<file path="src/rtl/tpu_pkg.sv">
// -----------------------------------------------------------------------------
// tpu_pkg
//   Definitions shared between the TPU core and its operand loader: default
//   matrix geometry, operand width, RAM address width, and the loader FSM
//   state encoding.
// -----------------------------------------------------------------------------
package tpu_pkg;

  // Default geometry shared with the TPU core.
  localparam int unsigned TPU_DIM    = 4;
  localparam int unsigned TPU_DATA_W = 8;
  localparam int unsigned TPU_ADDR_W = 4;

  // Loader sequencing: weights, then activations, then kick the core and
  // wait for it to finish before accepting the next frame.
  typedef enum logic [1:0] {
    LOAD_W = 2'd0,
    LOAD_X = 2'd1,
    FIRE   = 2'd2,
    WAIT   = 2'd3
  } loader_state_e;

  // Number of operand words in one DIM x DIM matrix.
  function automatic int unsigned matrix_words(input int unsigned dim);
    return dim * dim;
  endfunction

endpackage : tpu_pkg

</file>
<file path="src/rtl/frame_counter.sv">
// -----------------------------------------------------------------------------
// frame_counter
//   Word counter for one DIM x DIM matrix. Counts accepted beats from 0 up to
//   DIM*DIM-1 and raises a terminal-count flag on the last word. It holds at
//   the terminal count rather than wrapping; the owner clears it explicitly.
//
// Ports
//   clk    in   clock, rising edge
//   res    in   asynchronous active-high reset
//   clr_i  in   synchronous clear (wins over en_i)
//   en_i   in   advance by one word
//   cnt_o  out  current word index within the matrix
//   tc_o   out  cnt_o == DIM*DIM-1
// -----------------------------------------------------------------------------
module frame_counter
  import tpu_pkg::*;
#(
  parameter int unsigned ADDR_W = TPU_ADDR_W,
  parameter int unsigned DIM    = TPU_DIM
) (
  input  logic              clk,
  input  logic              res,
  input  logic              clr_i,
  input  logic              en_i,
  output logic [ADDR_W-1:0] cnt_o,
  output logic              tc_o
);

  localparam logic [ADDR_W-1:0] LAST_IDX = ADDR_W'(matrix_words(DIM) - 1);

  logic [ADDR_W-1:0] cnt_q;
  logic [ADDR_W-1:0] cnt_d;

  assign tc_o  = (cnt_q == LAST_IDX);
  assign cnt_o = cnt_q;

  always_comb begin
    cnt_d = cnt_q;
    if (clr_i) begin
      cnt_d = '0;
    end else if (en_i && !tc_o) begin
      // Saturate at the terminal count so the index can never step past
      // the end of the matrix even if the owner forgets to clear.
      cnt_d = cnt_q + 1'b1;
    end
  end

  // NOTE: sequential state uses non-blocking (<=) so every flop samples the
  // pre-edge values; blocking here would create order-dependent races.
  always_ff @(posedge clk or posedge res) begin
    if (res) begin
      cnt_q <= '0;
    end else begin
      cnt_q <= cnt_d;
    end
  end

endmodule : frame_counter

</file>
<file path="src/rtl/tpu_operand_loader.sv">
// -----------------------------------------------------------------------------
// tpu_operand_loader
//   Upstream feeder for the TPU core. Takes a framed valid/ready stream of
//   2*DIM*DIM operand words: the first DIM*DIM go to the weight RAM, the next
//   DIM*DIM to the activation RAM. After the final (in_last) word it pulses
//   tpu_start for one cycle and stalls the stream until tpu_done.
//
//   A misplaced or missing in_last raises the sticky frame_err flag; the
//   offending word is still written, and loading restarts from weight word 0
//   without starting the core.
//
// Ports
//   clk        in   clock, rising edge
//   res        in   asynchronous active-high reset
//   in_valid   in   stream word valid
//   in_ready   out  loader can accept a word this cycle
//   in_data    in   operand word, row-major
//   in_last    in   final word of the frame
//   wr_en_w    out  weight RAM write strobe (registered)
//   wr_en_x    out  activation RAM write strobe (registered)
//   wr_addr    out  RAM write address (registered)
//   wr_data    out  RAM write data (registered)
//   tpu_start  out  one-cycle start pulse to the core
//   tpu_done   in   core finished (level or pulse), honoured only in WAIT
//   frame_err  out  sticky framing-error flag, cleared only by res
//   busy       out  low only when idle at the start of a frame
// -----------------------------------------------------------------------------
module tpu_operand_loader
  import tpu_pkg::*;
#(
  parameter int unsigned DATA_W = TPU_DATA_W,
  parameter int unsigned DIM    = TPU_DIM,
  parameter int unsigned ADDR_W = TPU_ADDR_W   // 2**ADDR_W >= DIM*DIM
) (
  input  logic              clk,
  input  logic              res,
  input  logic              in_valid,
  output logic              in_ready,
  input  logic [DATA_W-1:0] in_data,
  input  logic              in_last,
  output logic              wr_en_w,
  output logic              wr_en_x,
  output logic [ADDR_W-1:0] wr_addr,
  output logic [DATA_W-1:0] wr_data,
  output logic              tpu_start,
  input  logic              tpu_done,
  output logic              frame_err,
  output logic              busy
);

  // ---------------------------------------------------------------------------
  // State and registered outputs
  // ---------------------------------------------------------------------------
  loader_state_e     state_q,     state_d;
  logic              wr_en_w_q,   wr_en_w_d;
  logic              wr_en_x_q,   wr_en_x_d;
  logic [ADDR_W-1:0] wr_addr_q,   wr_addr_d;
  logic [DATA_W-1:0] wr_data_q,   wr_data_d;
  logic              tpu_start_q, tpu_start_d;
  logic              frame_err_q, frame_err_d;

  // ---------------------------------------------------------------------------
  // Word counter
  // ---------------------------------------------------------------------------
  logic [ADDR_W-1:0] cnt;
  logic              cnt_tc;
  logic              cnt_clr;
  logic              accept;

  frame_counter #(
    .ADDR_W (ADDR_W),
    .DIM    (DIM)
  ) u_frame_counter (
    .clk   (clk),
    .res   (res),
    .clr_i (cnt_clr),
    .en_i  (accept),
    .cnt_o (cnt),
    .tc_o  (cnt_tc)
  );

  // ---------------------------------------------------------------------------
  // Handshake and framing decode
  // ---------------------------------------------------------------------------
  logic final_beat;   // current word is the last activation word
  logic last_err;     // accepted word has in_last in the wrong place

  assign in_ready   = (state_q == LOAD_W) || (state_q == LOAD_X);
  assign accept     = in_valid && in_ready;
  assign final_beat = (state_q == LOAD_X) && cnt_tc;
  assign last_err   = accept && (in_last != final_beat);

  // ---------------------------------------------------------------------------
  // Next-state logic
  // ---------------------------------------------------------------------------
  // NOTE: every signal assigned in this block gets a default first, so no
  // path leaves it unassigned and no latch is inferred.
  always_comb begin
    state_d     = state_q;
    cnt_clr     = 1'b0;
    wr_addr_d   = wr_addr_q;
    wr_data_d   = wr_data_q;
    wr_en_w_d   = accept && (state_q == LOAD_W);
    wr_en_x_d   = accept && (state_q == LOAD_X);
    tpu_start_d = accept && final_beat && in_last;
    frame_err_d = frame_err_q || last_err;

    // Address/data only move on an accepted word; strobes qualify them.
    if (accept) begin
      wr_addr_d = cnt;
      wr_data_d = in_data;
    end

    unique case (state_q)
      LOAD_W: begin
        if (accept) begin
          if (last_err) begin
            cnt_clr = 1'b1;           // restart the frame from weight word 0
          end else if (cnt_tc) begin
            state_d = LOAD_X;
            cnt_clr = 1'b1;
          end
        end
      end
      LOAD_X: begin
        if (accept) begin
          if (last_err) begin
            state_d = LOAD_W;         // abandon the frame without firing
            cnt_clr = 1'b1;
          end else if (cnt_tc) begin
            state_d = FIRE;
            cnt_clr = 1'b1;
          end
        end
      end
      FIRE: begin
        state_d = WAIT;
      end
      WAIT: begin
        if (tpu_done) begin
          state_d = LOAD_W;
        end
      end
      default: begin
        state_d = LOAD_W;
        cnt_clr = 1'b1;
      end
    endcase
  end

  // ---------------------------------------------------------------------------
  // Registers
  // ---------------------------------------------------------------------------
  always_ff @(posedge clk or posedge res) begin
    if (res) begin
      state_q     <= LOAD_W;
      wr_en_w_q   <= 1'b0;
      wr_en_x_q   <= 1'b0;
      wr_addr_q   <= '0;
      wr_data_q   <= '0;
      tpu_start_q <= 1'b0;
      frame_err_q <= 1'b0;
    end else begin
      state_q     <= state_d;
      wr_en_w_q   <= wr_en_w_d;
      wr_en_x_q   <= wr_en_x_d;
      wr_addr_q   <= wr_addr_d;
      wr_data_q   <= wr_data_d;
      tpu_start_q <= tpu_start_d;
      frame_err_q <= frame_err_d;
    end
  end

  // ---------------------------------------------------------------------------
  // Outputs
  // ---------------------------------------------------------------------------
  assign wr_en_w   = wr_en_w_q;
  assign wr_en_x   = wr_en_x_q;
  assign wr_addr   = wr_addr_q;
  assign wr_data   = wr_data_q;
  assign tpu_start = tpu_start_q;
  assign frame_err = frame_err_q;
  assign busy      = !((state_q == LOAD_W) && (cnt == '0));

endmodule : tpu_operand_loader
</file>
<file path="config.mk">
export PLATFORM = ihp-sg13g2
export DESIGN_NAME = tpu_operand_loader
export DESIGN_NICKNAME = d
export VERILOG_FILES = /design/src/rtl/tpu_pkg.sv /design/src/rtl/frame_counter.sv /design/src/rtl/tpu_operand_loader.sv
export SDC_FILE = /design/constraint.sdc
export NUM_CORES = 1
export LEC_CHECK = 0
export ABC_AREA = 1
export BUFFER_PORTS_ARGS = -buffer_cell sg13g2_buf_2
export CAP_MARGIN = 20
export CORE_UTILIZATION = 25
export CTS_CLUSTER_DIAMETER = 30
export DETAILED_ROUTE_END_ITERATION = 10
export PLACE_DENSITY = 0.46
export SYNTH_ARGS = -nofsm -noshare
export SYNTH_HDL_FRONTEND = slang
export SYNTH_SLANG_ARGS = --single-unit
</file>
<file path="constraint.sdc">
create_clock -name clk -period 1.5 [get_ports clk]
set_input_delay 0 -clock clk [delete_from_list [all_inputs] [get_ports clk]]
set_output_delay 0 -clock clk [all_outputs]
set_load 0.05 [all_outputs]
</file>
<file path="ihp-sg13g2_excerpts/config.mk">
# From ihp-sg13g2/config.mk (excerpt)
# A value set with ?= is a default, which the design's own settings replace.
export DONT_USE_CELLS += \
sg13g2_lgcp_1 \
sg13g2_sighold \
sg13g2_slgcp_1 \
sg13g2_dfrbp_2
export IO_PLACER_V ?= Metal2
export IO_PLACER_H ?= Metal3
export MIN_ROUTING_LAYER    ?= Metal2
export MAX_ROUTING_LAYER    ?= Metal5
</file>
<file path="ihp-sg13g2_excerpts/tech.lef">
# From ihp-sg13g2/lef/sg13g2_tech.lef (excerpt)
LAYER Metal2
  TYPE ROUTING ;
  DIRECTION VERTICAL ;
  PITCH 0.48 ;
  WIDTH 0.20 ;
END Metal2
LAYER Metal3
  TYPE ROUTING ;
  DIRECTION HORIZONTAL ;
  PITCH 0.42 ;
  WIDTH 0.20 ;
END Metal3
LAYER Metal4
  TYPE ROUTING ;
  DIRECTION VERTICAL ;
  PITCH 0.48 ;
  WIDTH 0.20 ;
END Metal4
LAYER Metal5
  TYPE ROUTING ;
  DIRECTION HORIZONTAL ;
  PITCH 0.42 ;
  WIDTH 0.20 ;
END Metal5
# From ihp-sg13g2/lef/sg13g2_stdcell.lef (excerpt)
SITE CoreSite
  CLASS CORE ;
  SIZE 0.48 BY 3.78 ;
END CoreSite
</file>
<file path="ihp-sg13g2_excerpts/setRC.tcl">
# From ihp-sg13g2/setRC.tcl (excerpt)
# kohm/um and pF/um, for estimates until the routed wires are extracted.
set_layer_rc -layer Metal2 -resistance 2.53519E-03 -capacitance 1.69121E-04
set_layer_rc -layer Metal3 -resistance 1.54329E-03 -capacitance 1.82832E-04
set_layer_rc -layer Metal4 -resistance 6.31424E-04 -capacitance 1.66454E-04
set_layer_rc -layer Metal5 -resistance 6.84051E-04 -capacitance 8.57431E-05
set_wire_rc -signal -resistance 2.07259E-03 -capacitance 1.73072E-04
set_wire_rc -clock -resistance 2.48603E-03 -capacitance 1.44812E-04
</file>
<file path="ihp-sg13g2_excerpts/cells.lib">
/* Parts of the Liberty data used for synthesis and timing (excerpt, values as in the source).
   Cells: for some kinds of gate, the type with the most total area after synthesis. Some cells of
   the worst setup path after synthesis are included. Some of that path's arcs have their delay
   table, in full. Everything else is left out. */
/* ihp-sg13g2/lib/sg13g2_stdcell_typ_1p20V_25C.lib */
library (sg13g2_stdcell_typ_1p20V_25C) {
  delay_model : table_lookup;
  capacitive_load_unit (1,pf);
  leakage_power_unit : "1pW";
  time_unit : "1ns";
  voltage_unit : "1V";
  nom_temperature : 25;
  nom_voltage : 1.2;
  operating_conditions (sg13g2_stdcell_typ_1p20V_25C) {
    process : 1;
    temperature : 25;
    voltage : 1.2;
  }
  lu_table_template (TIMING_DELAY_7x7ds1) {
    variable_1 : input_net_transition;
    variable_2 : total_output_net_capacitance;
  }
  cell (sg13g2_dfrbpq_1) {
    area : 48.9888;
    cell_leakage_power : 510.516;
    pin (Q) {
      direction : "output";
      function : "IQ";
    }
    pin (CLK) {
      direction : "input";
      capacitance : 0.00276968;
    }
    pin (D) {
      direction : "input";
      capacitance : 0.00141962;
    }
    pin (RESET_B) {
      direction : "input";
      capacitance : 0.00508666;
    }
    ff (IQ,IQN) {
      clear : "RESET_B'";
      clocked_on : "CLK";
      next_state : "D";
    }
  }
  cell (sg13g2_inv_1) {
    area : 5.4432;
    cell_leakage_power : 63.0032;
    pin (Y) {
      direction : "output";
      function : "!(A)";
    }
    pin (A) {
      direction : "input";
      capacitance : 0.00286745;
    }
  }
  cell (sg13g2_mux2_1) {
    area : 18.144;
    cell_leakage_power : 246.339;
    pin (X) {
      direction : "output";
      function : "(!S*A0)+(S*A1)";
    }
    pin (A0) {
      direction : "input";
      capacitance : 0.00278055;
    }
    pin (A1) {
      direction : "input";
      capacitance : 0.00288461;
    }
    pin (S) {
      direction : "input";
      capacitance : 0.00505031;
    }
  }
  cell (sg13g2_nand2_1) {
    area : 7.2576;
    cell_leakage_power : 81.2456;
    pin (Y) {
      direction : "output";
      function : "!(A*B)";
    }
    pin (A) {
      direction : "input";
      capacitance : 0.00288593;
    }
    pin (B) {
      direction : "input";
      capacitance : 0.00297812;
    }
  }
  cell (sg13g2_nand3_1) {
    area : 9.072;
    pin (Y) {
      direction : "output";
      function : "!(A*B*C)";
      timing () {
        related_pin : "A";
        timing_sense : negative_unate;
        timing_type : combinational;
        cell_fall (TIMING_DELAY_7x7ds1) {
          index_1 ("0.0186, 0.0966, 0.174, 0.3294, 0.6408, 1.263, 2.5074");
          index_2 ("0.001, 0.0234, 0.039, 0.0648, 0.108, 0.18, 0.3");
          values ( \
            "0.0439296, 0.180243, 0.273306, 0.426913, 0.684112, 1.11264, 1.82685", \
            "0.0694206, 0.217081, 0.310674, 0.464647, 0.722055, 1.15111, 1.86538", \
            "0.0856332, 0.252329, 0.347774, 0.502035, 0.759518, 1.18809, 1.90242", \
            "0.108146, 0.311207, 0.416124, 0.575859, 0.834069, 1.2623, 1.97746", \
            "0.140848, 0.401689, 0.527262, 0.708536, 0.98259, 1.41476, 2.12781", \
            "0.187646, 0.531913, 0.692326, 0.915855, 1.23504, 1.70455, 2.43509", \
            "0.254861, 0.712685, 0.926169, 1.21319, 1.61689, 2.17871, 2.99382" \
          );
        }
      }
    }
    pin (A) {
      direction : "input";
      capacitance : 0.00287977;
    }
    pin (B) {
      direction : "input";
      capacitance : 0.00300949;
    }
    pin (C) {
      direction : "input";
      capacitance : 0.00297917;
    }
  }
  cell (sg13g2_nor2_1) {
    area : 7.2576;
    cell_leakage_power : 82.9235;
    pin (Y) {
      direction : "output";
      function : "!(A+B)";
      timing () {
        related_pin : "B";
        timing_sense : negative_unate;
        timing_type : combinational;
        cell_rise (TIMING_DELAY_7x7ds1) {
          index_1 ("0.0186, 0.0966, 0.174, 0.3294, 0.6408, 1.263, 2.5074");
          index_2 ("0.001, 0.0234, 0.039, 0.0648, 0.108, 0.18, 0.3");
          values ( \
            "0.0354437, 0.167884, 0.257977, 0.406183, 0.654438, 1.06774, 1.75696", \
            "0.0583183, 0.203188, 0.293381, 0.442158, 0.690831, 1.10461, 1.79402", \
            "0.0706742, 0.236449, 0.327929, 0.476635, 0.725244, 1.14, 1.82824", \
            "0.0875366, 0.294866, 0.395804, 0.54924, 0.798443, 1.21217, 1.90141", \
            "0.110238, 0.382659, 0.507416, 0.682432, 0.944948, 1.36212, 2.05097", \
            "0.139966, 0.503209, 0.664244, 0.885028, 1.19355, 1.64636, 2.34522", \
            "0.178398, 0.659607, 0.878351, 1.16965, 1.5666, 2.11326, 2.89652" \
          );
        }
      }
    }
    pin (A) {
      direction : "input";
      capacitance : 0.00304068;
    }
    pin (B) {
      direction : "input";
      capacitance : 0.00291906;
    }
  }
}
</file>
## Word level (Yosys, flattened, before mapping)

Cells that the tools add are included.

- Register bits: 22
- Bits of input ports: 13
- Output and inout port bits: 18
- Logic and storage cells: 52

- Reduce and logical (&&, ||, !) cells: 18
- Equal/unequal tests: 11
- Mux-type cells: 14
- $add $sub $neg: 1

Operator list:

| kind | count |
|---|---|
| $mux W2 | 7 |
| $ne A2 B2 Y1 const B | 5 |
| $logic_and A1 B1 Y1 | 9 |
| $mux W4 | 2 |
| $pmux W2 S4 | 1 |
| $reduce_and A6 Y1 | 1 |
| $add A4 B1 Y4 const B | 1 |
| $eq A2 B2 Y1 const B | 2 |
| $eq A4 B4 Y1 const B | 1 |
| $logic_not A4 Y1 | 1 |
| $mux W1 | 4 |
| $ne A3 B3 Y1 const B | 1 |
| $eq A2 B1 Y1 const B | 1 |
| $logic_not A1 Y1 | 2 |
| $logic_not A2 Y1 | 1 |
| $logic_or A1 B1 Y1 | 2 |
| $reduce_bool A2 Y1 | 1 |
| $reduce_or A2 Y1 | 1 |
| $ne A1 B1 Y1 | 1 |

## Logic depth before layout (Yosys ltp)

- Word-level depth: 8
- Gate-level depth with buffers: 9
- Gate-level depth less buffers: 9

## By module

Synthesis repeated with hierarchy kept, for this count alone.

- Cell total of the unflattened synthesis: 100
- Area, all modules: 1,885.2 um^2

Modules (own cells, without submodules):

| module | instances | area an instance (um^2) | seq. area each (um^2) | cells each |
|---|---|---|---|---|
| tpu_operand_loader | 1 | 1,473.3 | 881.8 | 70 |
| frame_counter | 1 | 411.9 | 196.0 | 30 |

## Worst setup path before layout

No wires, ideal clock.

- Kind: register to register
- Start: reg state_q[0]
- End: reg state_q[0]
- Period minus slack after synthesis: 0.795 ns
- Data arrival time: 0.673 ns
- Data required time: 1.379 ns
- Stages on the path, launching flop included: 10
- Path slack: 0.705 ns
- Setup time: 0.121 ns
- Path buffers: 0
- Cells stage by stage: dfrbpq_1 inv_2 nor2_1 nand2_1 nand2_1 nand3_1 nand2_1 nand2_1 nand2_1 nand2_1

- Cells in the longest elaborated chain, start to end: 7
- Elaborated cells between the ends (all ways): 19
- Those cells by class: eq/ne (10); mux (3); reduce/logical (6)

Ends and longest elaborated chain:

| element | RTL line | source |
|---|---|---|
| from (decl) | tpu_operand_loader.sv:54 | `loader_state_e state_q, state_d;` |
| from (signal assigned) | tpu_operand_loader.sv:164 | `state_q <= state_d;` |
| $eq A2 B1 Y1 / $logic_not A2 Y1 (equally long branches) | tpu_operand_loader.sv:88, tpu_operand_loader.sv:90, tpu_operand_loader.sv:114 |  |
| $logic_and A1 B1 Y1 / $logic_or A1 B1 Y1 (equally long branches) | tpu_operand_loader.sv:90, tpu_operand_loader.sv:88 |  |
| $ne A1 B1 Y1 / $logic_and A1 B1 Y1 (equally long branches) | tpu_operand_loader.sv:91, tpu_operand_loader.sv:89 |  |
| $logic_and A1 B1 Y1 | tpu_operand_loader.sv:91 | `assign last_err = accept && (in_last != final_beat);` |
| $mux W2 | tpu_operand_loader.sv:127 | `if (last_err) begin` |
| $mux W2 | tpu_operand_loader.sv:126 | `if (accept) begin` |
| $pmux W2 S4 | tpu_operand_loader.sv:114 | `unique case (state_q)` |

Several ways; a longest one is shown, not always the timed one. The select of a mux whose other input is x is not followed.
A chain may end at the register's enable or synchronous reset.

## Worst setup path in the final report

- Start: reg state_q[1]
- End: reg u_frame_counter.cnt_q[3] (netlist: u_frame_counter.cnt_o[3])

- Cells in the longest elaborated chain, start to end: 8
- Elaborated cells between the ends (all ways): 14
- Those cells by class: eq/ne (2); mux (4); reduce/logical (8)

Ends and longest elaborated chain:

| element | RTL line | source |
|---|---|---|
| $eq A2 B1 Y1 / $logic_not A2 Y1 (equally long branches) | tpu_operand_loader.sv:88, tpu_operand_loader.sv:90, tpu_operand_loader.sv:114 |  |
| $logic_and A1 B1 Y1 / $logic_or A1 B1 Y1 (equally long branches) | tpu_operand_loader.sv:90, tpu_operand_loader.sv:88 |  |
| $ne A1 B1 Y1 / $logic_and A1 B1 Y1 (equally long branches) | tpu_operand_loader.sv:91, tpu_operand_loader.sv:89 |  |
| $logic_and A1 B1 Y1 | tpu_operand_loader.sv:91 |  |
| $mux W1 | tpu_operand_loader.sv:117 | `if (last_err) begin` |
| $mux W1 | tpu_operand_loader.sv:126 |  |
| $mux W1 | - |  |
| $mux W4 / $reduce_bool A2 Y1 (equally long branches) | - |  |
| to (signal assigned) | frame_counter.sv:54 | `cnt_q <= cnt_d;` |
| to (decl) | frame_counter.sv:31 | `logic [ADDR_W-1:0] cnt_q;` |

Several ways; a longest one is shown, not always the timed one.

## Use of the excerpt's cells after synthesis

Instances and area:

| cell type | count | area of all instances (um^2) |
|---|---|---|
| dfrbpq_1 | 22 | 1,077.8 |
| mux2_1 | 8 | 145.2 |
| nor2_1 | 13 | 94.3 |
| inv_1 | 15 | 81.6 |
| nand2_1 | 11 | 79.8 |
| nand3_1 | 2 | 18.1 |
| types not in the excerpt (13) | 22 | 228.6 |
| all cells | 93 | 1,725.5 |

## Slew, load and delay along the worst setup path after synthesis

No wires, ideal clock.

- Kind: register to register
- Launch clock arrival: 0.0000 ns

Arcs:

| cell type | timing arc | edge in and out | slew at the input (ns) | load (pF) | cell delay (ns) |
|---|---|---|---|---|---|
| dfrbpq_1 | CLK to Q | rise to rise | 0.0000 | 0.0149 | 0.1877 |
| inv_2 | A to Y | rise to fall | 0.0704 | 0.0088 | 0.0410 |
| nor2_1 | B to Y | fall to rise | 0.0284 | 0.0094 | 0.0884 |
| nand2_1 | B to Y | rise to fall | 0.0979 | 0.0028 | 0.0686 |
| nand2_1 | A to Y | fall to rise | 0.0377 | 0.0029 | 0.0338 |
| nand3_1 | A to Y | rise to fall | 0.0260 | 0.0083 | 0.0911 |
| nand2_1 | A to Y | fall to rise | 0.0942 | 0.0029 | 0.0504 |
| nand2_1 | A to Y | rise to fall | 0.0381 | 0.0028 | 0.0440 |
| nand2_1 | A to Y | fall to rise | 0.0376 | 0.0029 | 0.0338 |
| nand2_1 | A to Y | rise to fall | 0.0273 | 0.0014 | 0.0345 |

- Data arrival time: 0.6733 ns
- Data required time: 1.3786 ns
- Path slack: 0.7054 ns

==> out/results.txt <==
Power Internal - 1.498 mW
Final nets - 153
Final min period - 972.7 ps
Clk Latency, worst-skew pair - 190 ps
Starting Density - 26.33%
final setup fails - 0
Power Density - 1013 nW/um^2
die area - 13940 sq um
Clk pwr share - 11.4%
flops & latches, synth - 22
Initial DRC Count - 66
WS Path Type - flip-flop to flip-flop
combinational share of power - 35.2%
DP Area - 2005 sq um
Layout Cells excl Fill - 140
status - finished, final reports clean
CP startpoint - state_q[1]$_DFFE_PP0P_
die width - 118.1 um
min-delay src - in_data[1]
GP Congestion - 0.4517
Post-Route Skew - 2.368 ps
sequential cell fraction of total power - 53.4%
reported net switching power - 0.7321 mW
H-tree depth - 2
clk sinks - 22
Critical Path RT - 1560 ps
Syn Area/Cell - 18.55 sq um
cell area after layout - 2203 sq um
final hold vios - 0
Worst-Margin Slew - 223.9 ps
Metal4 wire len - 19 um
hpwl dp - 2519 um
post-DR vias/cell - 5.136
root buf cell - buf_4
share of post-route cells with drive strength above 1 - 28.57%
Peak VDD IR - 0.005278 V
Core Region - 6554 sq um
RSZ-0062 raised after global routing - no
sw frac - 32.83%
Metal3 Wirelength - 1462 um
Metal2 WL - 1646 um
Worst setup EP type - flip-flop
Worst EP arrival - 1040 ps
setup_tns - 0 ps
Tcrit/Tclk final - 64.85%
via count - 719
clk buf depth - 2
largest net degree at the start of global routing - 9
clk slew on worst S/H paths - 40 ps
Avg WL per Cell - 22.34 um
I/O pin cnt - 31
Max-Slew Margin vs Limit - 91.07%
CP Launch Type - flip-flop
vias in the first global route - 792
Routed WL - 3127 um
All-Layer GR Usage - 3.286%
Seq/Total Area, Yosys - 62.46%
post-CTS setup buffers - 0
Synthesized Nets - 106
Slew Limit Fails - 0
Post-route DRC - 0
dpl cells - 126
Fmax - 1028 MHz
Cell Area, Synth - 1725 sq um
CTS tree - built
DP Worst Slack - 515.0 ps
synth warn - 1
ANT cells - 0
cts hold-fix bufs - 6
cts repair resizes - 0
initial antenna violation count - 0
Area Growth Syn to Fin - 27.66%
crit path max fanout - 6
Power Total - 2.230 mW
reg-to-reg startpoint - state_q[1]$_DFFE_PP0P_
first-pass GRT wire length - 4903 um
TAP cells - 0
post-synthesis cell type count - 19
GRT Residual Overflow - 0
post-route setup slack - 527.3 ps
Rows - 21
LEAKAGE - 281.5 nW
Port Buffers - 30
TritonCTS buffer count - 5
hold crit path type - input port to flip-flop
max cap viols - 0
drt first pass iters - 4
antenna-violating nets left - 0
max-fanout violation count - 0
Synth Instances - 93
Die Y - 118.1 um
[power groups by stage]
stage / Combinational, mW / Sequential (mW) / Clock (mW)
finish: 0.785 / 1.19 / 0.254
global route: 0.850 / 1.21 / 0.285
CTS: 0.800 / 1.19 / 0.264
detailed placement: 0.785 / 1.20 / 0
global placement: 0.783 / 1.20 / 0
floorplan: 0.305 / 1.46 / 0
[cell families after synthesis]
kind of cell / count (synthesis) / synth area share [%]
and+or+nand+nor: 36 / 16.93
DFF: 22 / 62.46
AOI/OAI and AO/OA: 9 / 5.361
muxes: 8 / 8.412
buffers and inverters: 18 / 6.835
[layout make-up]
cell class	count	area, sq um
fillers	445	4351
flip-flops and latches	22	1078
multi-input cells	53	529.8
repair buffers	42	422.8
inverters	16	88.91
clock buffers	5	72.58
clock inverters	2	10.89
[path summary, 6_finish.rpt]
kind	endpoint	slack [ps]	cells past startpoint
worst min register to register	frame_err$_DFF_PP0_	280	1
max in group asynchronous	u_frame_counter.cnt_o[2]$_DFFE_PP0P_	1050	3
worst max-delay path	u_frame_counter.cnt_o[3]$_DFFE_PP0P_	530	6
worst max register to register	u_frame_counter.cnt_o[3]$_DFFE_PP0P_	530	6
worst min-delay path	wr_data[1]$_DFFE_PP0P_	7	2
min in group asynchronous	frame_err$_DFF_PP0_	160	2
[cells in the final DEF (no fill, tap or decap)]
cell and n:
a21o_1 1, a21oi_1 4, a221oi_1 1, a22oi_1 1, and2_1 1, buf_1 5
buf_2 30, buf_4 5, dfrbpq_1 22, dlygate4sd3_1 7, inv_1 17, inv_2 1
mux2_1 8, nand2_1 11, nand2_2 2, nand2b_1 1, nand3_1 2, nand4_1 1
nor2_1 13, nor2_2 2, nor3_1 3, o21ai_1 2
[registers in the layout, indices dropped and copies added, names as in the netlist]
register	count
tpu_start	1
wr_en_x	1
wr_data	8
u_frame_counter.cnt_o	4
wr_addr	4
state_q	2
wr_en_w	1
frame_err	1
[cell usage after synthesis]
master / instances / area share (%)
a21o_1: 1 / 0.74
nor3_1: 3 / 1.6
nor2_1: 13 / 5.5
o21ai_1: 2 / 1.1
nand2_2: 2 / 1.3
buf_4: 2 / 1.7
mux2_1: 8 / 8.4
nand2_1: 11 / 4.6
nand3_1: 2 / 1.1
nand4_1: 1 / 0.63
nand2b_1: 1 / 0.53
inv_2: 1 / 0.42
inv_1: 15 / 4.7
a221oi_1: 1 / 0.84
nor2_2: 2 / 1.3
a22oi_1: 1 / 0.63
dfrbpq_1: 22 / 62
and2_1: 1 / 0.53
a21oi_1: 4 / 2.1
[worst max-delay path: stages, from the launching register on]
cell	delay [ps]
dfrbpq_1	220
nor2_2	130
buf_1	180
nand2_1	100
nor2_1	90
inv_1	50
a21oi_1	80
[layer usage]
| layer | track usage, % | part of all wire (%) | vias to the layer above |
|---|---|---|---|
| Metal3 | 5.424 | 47 | 4 |
| Metal2 | 8.031 | 53 | 311 |
| Metal5 | 0 | 0 | - |
| Metal4 | 0 | 0.61 | 0 |
| Metal1 | - | - | 404 |
[stage by stage]
stage	util, %	hold slack (ps)
floorplan	-	102.3
global placement	30.59	189.5
detailed placement	30.59	191.2
CTS	33.36	2.426
global route	33.61	13.05
finish	33.61	7.103
No activity file was read; power rests on OpenSTA's default activity.
